--- src/rtl/serial_transmitter_pkg.sv ---
// rtl/serial_transmitter_pkg.sv - shared serial line states and constants
// Purpose: FSM state type and line-level constants shared by the serial
//          transmitter and the matching receiver.
// Ports:   none (package)
package serial_transmitter_pkg;

    typedef enum logic [2:0] {
        IDLE   = 3'd0,
        START  = 3'd1,
        DATA   = 3'd2,
        PARITY = 3'd3,
        STOP   = 3'd4
    } tx_state_t;

    localparam logic LINE_IDLE = 1'b1;
    localparam logic START_BIT = 1'b0;
    localparam int   DATA_BITS = 8;

endpackage

--- src/rtl/serial_transmitter_bit_timer.sv ---
// rtl/serial_transmitter_bit_timer.sv - bit-period counter for the serial transmitter
// Purpose: counts 0..CLKS_PER_BIT-1 and flags the last cycle of each bit period.
// Ports:
//   clk   - clock, posedge
//   reset - synchronous active-high reset
//   clear - restart the period at count 0 on the next cycle
//   tick  - high in the last cycle of the current bit period
module bit_timer
    import serial_transmitter_pkg::*;
#(
    parameter int CLKS_PER_BIT = 1
) (
    input  logic clk,
    input  logic reset,
    input  logic clear,
    output logic tick
);

    localparam int CW = (CLKS_PER_BIT > 1) ? $clog2(CLKS_PER_BIT) : 1;
    localparam logic [CW-1:0] LAST = CW'(CLKS_PER_BIT - 1);

    logic [CW-1:0] cnt;

    always_ff @(posedge clk) begin
        if (reset || clear) begin
            cnt <= '0;
        end else if (cnt == LAST) begin
            cnt <= '0;
        end else begin
            cnt <= cnt + CW'(1);
        end
    end

    assign tick = (cnt == LAST);

endmodule

--- src/rtl/serial_transmitter.sv ---
// rtl/serial_transmitter.sv - byte-to-serial transmit stage with holding register
// Purpose: frames bytes as start, 8 data bits LSB first, optional parity and
//          1 or 2 stop bits on an idle-high registered serial line.
// Ports:
//   clk        - clock, posedge
//   reset      - synchronous active-high reset
//   tx_data    - byte to send, sampled on handshake
//   tx_valid   - tx_data is valid
//   tx_ready   - holding register empty
//   out        - registered serial line
//   busy       - a frame is on the line
//   frame_done - pulse in the last cycle of the final stop bit
module serial_transmitter
    import serial_transmitter_pkg::*;
#(
    parameter int CLKS_PER_BIT = 1,
    parameter int PARITY_EN    = 0,
    parameter int PARITY_ODD   = 0,
    parameter int STOP_BITS    = 1
) (
    input  logic       clk,
    input  logic       reset,
    input  logic [7:0] tx_data,
    input  logic       tx_valid,
    output logic       tx_ready,
    output logic       out,
    output logic       busy,
    output logic       frame_done
);

    tx_state_t  state, state_n;
    logic [7:0] shift, shift_n;
    logic [2:0] bit_cnt, bit_cnt_n;
    logic       par, par_n;
    logic       out_n;
    logic [7:0] hold_data;
    logic       hold_full;
    logic       take_hold;
    logic       tick;
    logic       timer_clear;

    // Restart the bit period whenever the state changes; IDLE keeps it parked
    // at zero so START always gets a full period.
    assign timer_clear = (state_n != state) || (state == IDLE);

    bit_timer #(.CLKS_PER_BIT(CLKS_PER_BIT)) u_bit_timer (
        .clk   (clk),
        .reset (reset),
        .clear (timer_clear),
        .tick  (tick)
    );

    always_comb begin
        state_n    = state;
        shift_n    = shift;
        bit_cnt_n  = bit_cnt;
        par_n      = par;
        take_hold  = 1'b0;
        frame_done = 1'b0;
        case (state)
            IDLE: begin
                if (hold_full) begin
                    shift_n   = hold_data;
                    par_n     = (^hold_data) ^ (PARITY_ODD != 0);
                    take_hold = 1'b1;
                    state_n   = START;
                end
            end
            START: begin
                if (tick) begin
                    state_n   = DATA;
                    bit_cnt_n = '0;
                end
            end
            DATA: begin
                if (tick) begin
                    shift_n   = shift >> 1;
                    bit_cnt_n = bit_cnt + 3'd1;
                    if (bit_cnt == 3'(DATA_BITS - 1)) begin
                        bit_cnt_n = '0;
                        state_n   = (PARITY_EN != 0) ? PARITY : STOP;
                    end
                end
            end
            PARITY: begin
                if (tick) begin
                    state_n   = STOP;
                    bit_cnt_n = '0;
                end
            end
            STOP: begin
                // bit_cnt counts stop-bit periods here
                if (tick) begin
                    if (bit_cnt == 3'(STOP_BITS - 1)) begin
                        frame_done = 1'b1;
                        bit_cnt_n  = '0;
                        if (hold_full) begin
                            shift_n   = hold_data;
                            par_n     = (^hold_data) ^ (PARITY_ODD != 0);
                            take_hold = 1'b1;
                            state_n   = START;
                        end else begin
                            state_n = IDLE;
                        end
                    end else begin
                        bit_cnt_n = bit_cnt + 3'd1;
                    end
                end
            end
            default: state_n = IDLE;
        endcase

        // Line value is computed for the upcoming state so the flop shows it
        // in the same cycle the FSM enters that state.
        case (state_n)
            START:   out_n = START_BIT;
            DATA:    out_n = shift_n[0];
            PARITY:  out_n = par_n;
            default: out_n = LINE_IDLE;
        endcase
    end

    always_ff @(posedge clk) begin
        if (reset) begin
            state     <= IDLE;
            shift     <= '0;
            bit_cnt   <= '0;
            par       <= 1'b0;
            out       <= LINE_IDLE;
            hold_full <= 1'b0;
            hold_data <= '0;
        end else begin
            state   <= state_n;
            shift   <= shift_n;
            bit_cnt <= bit_cnt_n;
            par     <= par_n;
            out     <= out_n;
            // A new byte wins over the shifter emptying the register.
            if (tx_valid && tx_ready) begin
                hold_data <= tx_data;
                hold_full <= 1'b1;
            end else if (take_hold) begin
                hold_full <= 1'b0;
            end
        end
    end

    assign tx_ready = !hold_full;
    assign busy     = (state != IDLE);

endmodule
--- config.mk ---
export PLATFORM = ihp-sg13g2
export DESIGN_NAME = serial_transmitter
export DESIGN_NICKNAME = d
export VERILOG_FILES = /design/src/rtl/serial_transmitter_pkg.sv /design/src/rtl/serial_transmitter_bit_timer.sv /design/src/rtl/serial_transmitter.sv
export SDC_FILE = /design/constraint.sdc
export NUM_CORES = 1
export LEC_CHECK = 0
export BUFFER_PORTS_ARGS = -buffer_cell sg13g2_buf_2
export CAP_MARGIN = 20
export CORE_ASPECT_RATIO = 1.4
export CORE_UTILIZATION = 30
export DETAILED_ROUTE_END_ITERATION = 10
export SETUP_SLACK_MARGIN = 0.15
export SYNTH_ARGS = -nofsm -noshare
export SYNTH_HDL_FRONTEND = slang
export SYNTH_HIERARCHICAL = 1
export SYNTH_SLANG_ARGS = --single-unit
--- constraint.sdc ---
create_clock -name clk -period 1.45 [get_ports clk]
set_input_delay 0.0725 -clock clk [delete_from_list [all_inputs] [get_ports clk]]
set_output_delay 0.0725 -clock clk [all_outputs]
set_load 0.01 [all_outputs]
==> results.json, run 1 <==
{
  "routed_via_density": 5.392,
  "postSynthCellCount": 162,
  "grt_max_degree": 9,
  "slew_violations": 0,
  "grt_pass1_vias": 1116,
  "wl_um": 3982,
  "grtUsageTotal_pct": 3.549,
  "max_freq_mhz": 842.5,
  "dieWidth_um": 113.3,
  "final.min_clock_period_ps": 1187,
  "layout_setup_ws_ps": 263.0,
  "worstPathRequired_ps": 1520,
  "drt_iter0_markers": 76,
  "insertedDiodeCount": 0,
  "reg2reg_slack_ps": 260,
  "die_y_um": 144.7,
  "holdCritPathClass": "input pin to flop",
  "place_area_um2": 2792,
  "grt_setup_unrepaired": "no",
  "metal3_length_um": 1644,
  "setup_violations": 0,
  "ys_warn_count": 4,
  "clock_latency_ps": 200,
  "multiInputGateArea_um2": 1103,
  "wl_metal2_um": 2302,
  "taps": 0,
  "numCtsBuffers": 5,
  "drc": 0,
  "crit_fanout": 7,
  "fin_crit_sh_pct": 81.86,
  "crit_type": "flop to flop",
  "fillers": 556,
  "max_slew_margin_pct": 87.26,
  "die-area_um2": 16390,
  "holdBufCountCts": 0,
  "drv_fanout": 0,
  "antenna_found_initial": 0,
  "drive_gt1_share_pct": 12.92,
  "place_hpwl_um": 3055,
  "p_per_area_nw_per_um2": 510.7,
  "cts_buffer_depth": 2,
  "ios": 15,
  "clock_skew_ps": 4.066,
  "coreArea_um2": 8230,
  "globalplace.congestion": 0.4683,
  "tritoncts": "built",
  "synthesis.area_um2": 2576,
  "fin_cells": 209,
  "final_nets": 220,
  "tns_ps": 0,
  "wire_per_inst_um": 19.05,
  "clock_sinks": 26,
  "wl_metal4_um": 35,
  "overflow": 0,
  "grt_pass1_wl_um": 6566,
  "clock-root-buffer": "buf_4",
  "tightestPinTransition_ps": 319.4,
  "htree_levels": 2,
  "row_count": 28,
  "crit_path_end_kind": "flop",
  "hold_viol": 0,
  "power_leakage_nw": 338.1,
  "clkTransAtPathRegs_ps": 50,
  "fin_area_um2": 2914,
  "syn_area_per_cell_um2": 15.90,
  "final_util_pct": 35.41,
  "drtAntennaViolNets": 0,
  "vias": 1127,
  "portBuffers": 14,
  "ir_drop_uv": 21710,
  "cap_violations": 0,
  "worst_ep_arrival_time_ps": 1260,
  "status": "completed",
  "startpoint_type": "flop",
  "drt_pre_antenna_iters": 4,
  "dp_worst_setup_slack_ps": 223.9,
  "syn_to_final_growth_pct": 13.10,
  "regArea_um2": 1276,
  "dp_cells": 198,
  "start_util_pct": 31.31
}
## layout by cell type, fill, tap and decap left out
cell	count
and3_1	1
buf_1	10
nor2_1	9
buf_2	14
and2_2	1
inv_1	11
dfrbpq_1	25
xor2_1	1
nor3_2	1
a21oi_1	18
nor3_1	1
a22oi_1	10
nor2b_1	3
and4_1	1
inv_2	1
nand2b_2	1
xnor2_1	7
mux2_1	1
nor2b_2	1
nand4_1	2
nor2_2	2
dfrbpq_2	1
nand2b_1	2
tiehi	26
a21o_1	4
buf_4	5
nand3_1	4
o21ai_1	11
nand2_1	30
a221oi_1	2
and2_1	2
tielo	1
## sequential cells by signal, summed over array words and instances, names as in the netlist
signal,cells
bit_cnt,3
u_bit_timer/cnt,1
par,1
out,1
shift,8
state,3
hold_data,8
hold_full,1
## layout make-up
class | count | share of cell area (%)
Multi-Input combinational cell | 115 | 37.86
Clock buffer | 5 | 2.491
Inverter | 10 | 1.930
Tie cell | 27 | 6.725
Clock inverter | 2 | 0.3736
Timing Repair Buffer | 24 | 6.849
Sequential cell | 26 | 43.77
## final timing paths
| check | cells after the start | start | to |
|---|---|---|---|
| max | 7 | u_bit_timer/cnt | shift[5] |
| min | 3 | tx_data[2] | hold_data[2] |
| max reg2reg | 7 | u_bit_timer/cnt | shift[5] |
| min reg2reg | 2 | hold_data[6] | shift[6] |
## through the flow
step	power [mW]	hold WS, ps
finish	1.488	41.74
CTS	1.497	34.55
global placement	1.207	243.5
global route	1.550	33.81
detailed placement	1.206	246.5
floorplan	1.176	178.3
## where the power goes
group | switching (mW) | internal (mW) | total, mW
combinational | 0.0933 | 0.0659 | 0.159
clock | 0.159 | 0.132 | 0.291
sequential | 0.0225 | 1.02 | 1.04
total | 0.274 | 1.21 | 1.49
## worst max-delay path: stages, from the launching register on
cell	delay, ps
dfrbpq_1	180
inv_2	50
nor2b_2	140
a21o_1	140
nor2b_1	210
buf_1	200
nand2_1	80
a21oi_1	70
## metal layers
layer,part of all wire [%],track usage (%),up-vias
Metal5,0,0,-
Metal4,0.88,0,0
Metal3,41,5.669,13
Metal2,58,8.806,479
Metal1,-,-,635
## timing repair
item,in CTS,in global routing
setup buffers,0,4
gates resized for setup,0,3
endpoints found under the setup margin,0,2
(Power assumes the default switching activity.)
==> run 2: changes to the inputs <==
==> constraint.sdc (replaced) <==
create_clock -name clk -period 1.2 [get_ports clk]
set_input_delay 0.06 -clock clk [delete_from_list [all_inputs] [get_ports clk]]
set_output_delay 0.06 -clock clk [all_outputs]
set_load 0.01 [all_outputs]
==> run 2 against run 1 <==
Worst hold slack worse by 11 ps. Clock skew is 1.4 ps lower. Sequential power is 20% higher. Clock power is 16% higher. Cell area is 4.3% higher. Flip-flop and latch count stayed put. Register-to-register slack worse by 100 ps. Setup slack worse by 100 ps. Critical path depth stayed put. Combinational power is 43% higher. Via count is 7.9% higher. Critical path type unchanged. Critical endpoint is now shift[3]. Largest power group unchanged.
==> results.json, run 2 (synthesis results as in run 1) <==
{
  "tritoncts": "built",
  "dieWidth_um": 113.3,
  "overflow": 0,
  "ir_drop_uv": 5496,
  "grt_pass1_vias": 1227,
  "syn_to_final_growth_pct": 17.96,
  "cp_cell_sequence": "inv_2 -> nor2b_2 -> nand4_1 -> and2_1 -> buf_1 -> a22oi_1 -> a21oi_1",
  "setup_violations": 0,
  "vias": 1216,
  "ios": 15,
  "crit_fanout": 7,
  "coreArea_um2": 8230,
  "crit_path_end_kind": "flop",
  "fillers": 554,
  "fin_area_um2": 3039,
  "reg2reg_slack_ps": 160,
  "r2r-start": "u_bit_timer/cnt",
  "row_count": 28,
  "tightestPinTransition_ps": 355.9,
  "critical_path.max_stage_delay_ps": 180,
  "wl_um": 4201,
  "hold_viol": 0,
  "portBuffers": 14,
  "slowest_stage": "dfrbpq_1",
  "drt_iter0_markers": 67,
  "clock_sinks": 26,
  "grtUsageTotal_pct": 3.855,
  "taps": 0,
  "wire_per_inst_um": 18.92,
  "grt_max_degree": 9,
  "grt_pass1_wl_um": 7063,
  "clock-root-buffer": "buf_4",
  "power_leakage_nw": 331.7,
  "layout_commonest_cell": "nand2_1",
  "start_util_pct": 31.31,
  "drv_fanout": 0,
  "place_area_um2": 2867,
  "cpLargestDelayFamily": "simple AND/OR/NAND/NOR gates",
  "die-area_um2": 16390,
  "r2r_end": "shift[3]",
  "final_nets": 233,
  "final.min_clock_period_ps": 1041,
  "die_y_um": 144.7,
  "place_hpwl_um": 3157,
  "fin_cells": 222,
  "top_regs": "hold_data (8), shift (8)",
  "worst_ep_arrival_time_ps": 1120,
  "startpoint_type": "flop",
  "numCtsBuffers": 5,
  "p_per_area_nw_per_um2": 597.1,
  "max_freq_mhz": 960.6,
  "globalplace.congestion": 0.4840,
  "holdCritPathClass": "input pin to flop",
  "drive_gt1_share_pct": 14.86,
  "cap_violations": 0,
  "timing.critical_path.buf_inv": 2,
  "dp_cells": 206,
  "fin_crit_sh_pct": 86.75,
  "min-delay-start": "tx_data[0]",
  "tns_ps": 0,
  "routed_via_density": 5.477,
  "hold_depth": 3,
  "clkTransAtPathRegs_ps": 50,
  "layout_common_cells": "nand2_1, tiehi, dfrbpq_1",
  "status": "completed",
  "grt_setup_unrepaired": "yes",
  "cts_buffer_depth": 2,
  "worstPathRequired_ps": 1280,
  "clock_skew_ps": 2.693,
  "hold_path_end": "hold_data[0]",
  "clock_latency_ps": 190,
  "drt_pre_antenna_iters": 4,
  "drc": 0,
  "insertedDiodeCount": 0,
  "crit_type": "flop to flop",
  "slew_violations": 0,
  "htree_levels": 2,
  "drtAntennaViolNets": 0,
  "antenna_found_initial": 0,
  "reg2reg_depth": 7,
  "crit_path_start": "u_bit_timer/cnt",
  "max_slew_margin_pct": 85.81
}
run 2: cell type report:
class | instances | area, um^2 | share of cell area (%)
sequential | 26 | 1277 | 42.03
inverter | 10 | 56.25 | 1.851
multi-input combinational | 115 | 1103 | 36.30
timing repair buffer | 37 | 323.0 | 10.63
tie | 27 | 196.0 | 6.448
clock inverter | 2 | 10.89 | 0.3582
clock buffer | 5 | 72.58 | 2.388
run 2: worst max path at each step:
stage                     endpoint  slack, ps  depth (start not counted)
after floorplan                out        100                          8
after global placement    shift[5]        130                          8
after detailed placement  shift[3]        110                          8
after CTS                      out        150                          5
after global routing      shift[3]         70                          8
final                     shift[3]        160                          7
run 2: power by group:
part           internal [mW]  switching [mW]
sequential              1.23          0.0219
combinational         0.0984           0.128
clock                  0.159           0.180
run 2: what timing repair did:
item | in CTS | in global routing
setup endpoints to repair | 10 | 12
pin swaps | 4 | 5
setup buffers | 5 | 4
resized for setup | 4 | 5
hold buffers | 0 | 0
gates cloned | 0 | 0
run 2: worst register-to-register path: stages, from the launching register on:
cell and delay, ps:
dfrbpq_1 180, inv_2 40, nor2b_2 130, nand4_1 120, and2_1 110, buf_1 130, a22oi_1 130, a21oi_1 90
run 2: metrics by stage:
| stage | setup WS, ps | hold WS, ps | util, % | total power, mW |
|---|---|---|---|---|
| finish | 159.0 | 31.23 | 36.93 | 1.815 |
| global placement | 134.1 | 232.3 | 34.83 | 1.474 |
| floorplan | 100.8 | 165.8 | - | 1.420 |
| global route | 72.74 | 17.28 | 36.93 | 1.904 |
| CTS | 146.7 | 19.59 | 36.38 | 1.830 |
| detailed placement | 110.8 | 235.4 | 34.83 | 1.474 |
run 2: layer usage:
metal   vias to the layer above  GRT usage [%]  wire [um]
Metal1                      662              -          -
Metal2                      510          9.980       2227
Metal3                       42          5.826       1737
Metal4                        2              0        234
Metal5                        -              0          1
==> run 3: changes to the inputs <==
==> constraint.sdc (replaced) <==
create_clock -name clk -period 0.87 [get_ports clk]
set_input_delay 0.0435 -clock clk [delete_from_list [all_inputs] [get_ports clk]]
set_output_delay 0.0435 -clock clk [all_outputs]
set_load 0.01 [all_outputs]
==> run 3 against run 2 <==
The run now ends with setup timing unresolved. Global-route usage increased by 0.23 points. Critical path type unchanged. Fmax shrank 0.47%. Via count is 7.4% higher. Count of clock-buffer cells in the layout unchanged. Sequential power increased by 38%.
==> results.json, run 3 (synthesis results as in run 1) <==
{
  "status": "complete, but fails checks",
  "failed_checks": "setup timing",
  "crit_path_start": "u_bit_timer/cnt",
  "grt_max_degree": 9,
  "drt_iter0_markers": 57,
  "drtAntennaViolNets": 0,
  "insertedDiodeCount": 0,
  "r2r-start": "u_bit_timer/cnt",
  "power_leakage_nw": 305.4,
  "overflow": 0,
  "final.min_clock_period_ps": 1046,
  "final_nets": 264,
  "syn_to_final_growth_pct": 38.94,
  "ir_drop_uv": 7240,
  "cts_buffer_depth": 2,
  "numCtsBuffers": 5,
  "routed_via_density": 5.162,
  "r2r_end": "out",
  "tightestPinTransition_ps": 211.4,
  "taps": 0,
  "layout_commonest_cell": "buf_1",
  "drive_gt1_share_pct": 30.04,
  "coreArea_um2": 8230,
  "grt_util_metal2_pct": 10.82,
  "top_regs": "hold_data (8), shift (8)",
  "multiInputGateArea_um2": 1216,
  "tns_ps": -1797,
  "reg2reg_slack_ps": -180,
  "clkTransAtPathRegs_ps": 50,
  "globalplace.congestion": 0.4686,
  "fillers": 535,
  "crit_type": "flop to flop",
  "cap_violations": 0,
  "die_y_um": 144.7,
  "grt_pass1_wl_um": 7696,
  "setup_violations": 19,
  "fin_cells": 253,
  "wl_um": 4664,
  "max_freq_mhz": 956.0,
  "slew_violations": 0,
  "die-area_um2": 16390,
  "row_count": 28,
  "ios": 15,
  "p_per_area_nw_per_um2": 743.3,
  "place_hpwl_um": 3519,
  "tritoncts": "built",
  "use_metal3_pct": 5.781,
  "max_slew_margin_pct": 91.57,
  "dieWidth_um": 113.3,
  "antenna_found_initial": 0,
  "regArea_um2": 1281,
  "dp_cells": 231,
  "layout_setup_ws_ps": -176.0,
  "worstPathRequired_ps": 950,
  "start_util_pct": 31.31,
  "clock_latency_ps": 190,
  "drv_fanout": 0,
  "portBuffers": 14,
  "hold_viol": 0,
  "clock-root-buffer": "buf_4",
  "grtUsageTotal_pct": 4.086,
  "grt_pass1_vias": 1354,
  "crit_end": "out",
  "wire_per_inst_um": 18.43,
  "layout_common_cells": "buf_1, tiehi, dfrbpq_1",
  "worst_ep_arrival_time_ps": 1120,
  "crit_fanout": 3,
  "vias": 1306,
  "holdBufCountCts": 0,
  "reg2reg_depth": 6,
  "htree_levels": 2,
  "crit_path_end_kind": "flop",
  "startpoint_type": "flop",
  "fin_crit_sh_pct": 120.2,
  "metal4_usage_pct": 0.2516,
  "drt_pre_antenna_iters": 4,
  "clock_sinks": 26,
  "busiest_layer": "Metal2",
  "grt_setup_unrepaired": "yes",
  "holdCritPathClass": "input pin to flop",
  "drc": 0,
  "clock_skew_ps": 6.629
}
run 3: critical path: stages, from the launching register on:
cell	delay, ps
dfrbpq_1	190
inv_2	30
nor2b_2	110
nand4_1	170
and2_1	140
a221oi_1	160
a21o_1	140
run 3: cell type report:
| cell class | instances | share of cell area (%) |
|---|---|---|
| multi-input combinational | 115 | 33.96 |
| tie | 27 | 5.474 |
| sequential | 26 | 35.78 |
| clock buffer | 5 | 2.027 |
| timing repair buffer | 68 | 20.53 |
| clock inverter | 2 | 0.3041 |
| inverter | 10 | 1.926 |
run 3: how the worst min path moves through the flow:
stage | cells past startpoint | end | start | slack [ps]
finish | 2 | state[2] | reset | 5
global route | 3 | hold_data[1] | tx_data[1] | 5
CTS | 3 | hold_data[5] | tx_data[5] | 3
detailed placement | 2 | state[2] | reset | 220
global placement | 2 | state[2] | reset | 210
floorplan | 2 | hold_data[0] | tx_data[0] | 150
run 3: metrics by stage:
step | util, % | instance area (um^2) | power (mW) | setup WS [ps] | hold WS, ps
floorplan | - | 2800 | 1.973 | -227.7 | 149.3
global route | 43.50 | 3580 | 2.768 | -247.1 | 4.755
global placement | 37.54 | 3090 | 2.073 | -147.6 | 214.4
detailed placement | 37.54 | 3090 | 2.077 | -151.3 | 217.0
CTS | 42.59 | 3505 | 2.649 | -138.4 | 3.497
finish | 43.50 | 3580 | 2.661 | -176.0 | 5.246
run 3: metal layers:
layer	share of wire (%)	wire length, um
Metal2	58	2726
Metal3	38	1781
Metal5	0.28	13
Metal4	3.0	142
run 3: report_power, final:
| group | internal (mW) | switching [mW] |
|---|---|---|
| Sequential | 1.69 | 0.0290 |
| Combinational | 0.238 | 0.222 |
| Clock | 0.220 | 0.258 |
run 3: repair_timing:
action,in CTS,in global routing
endpoints found under the setup margin,28,28
pin swaps,15,25
setup buffers,10,5
resized for setup,45,8
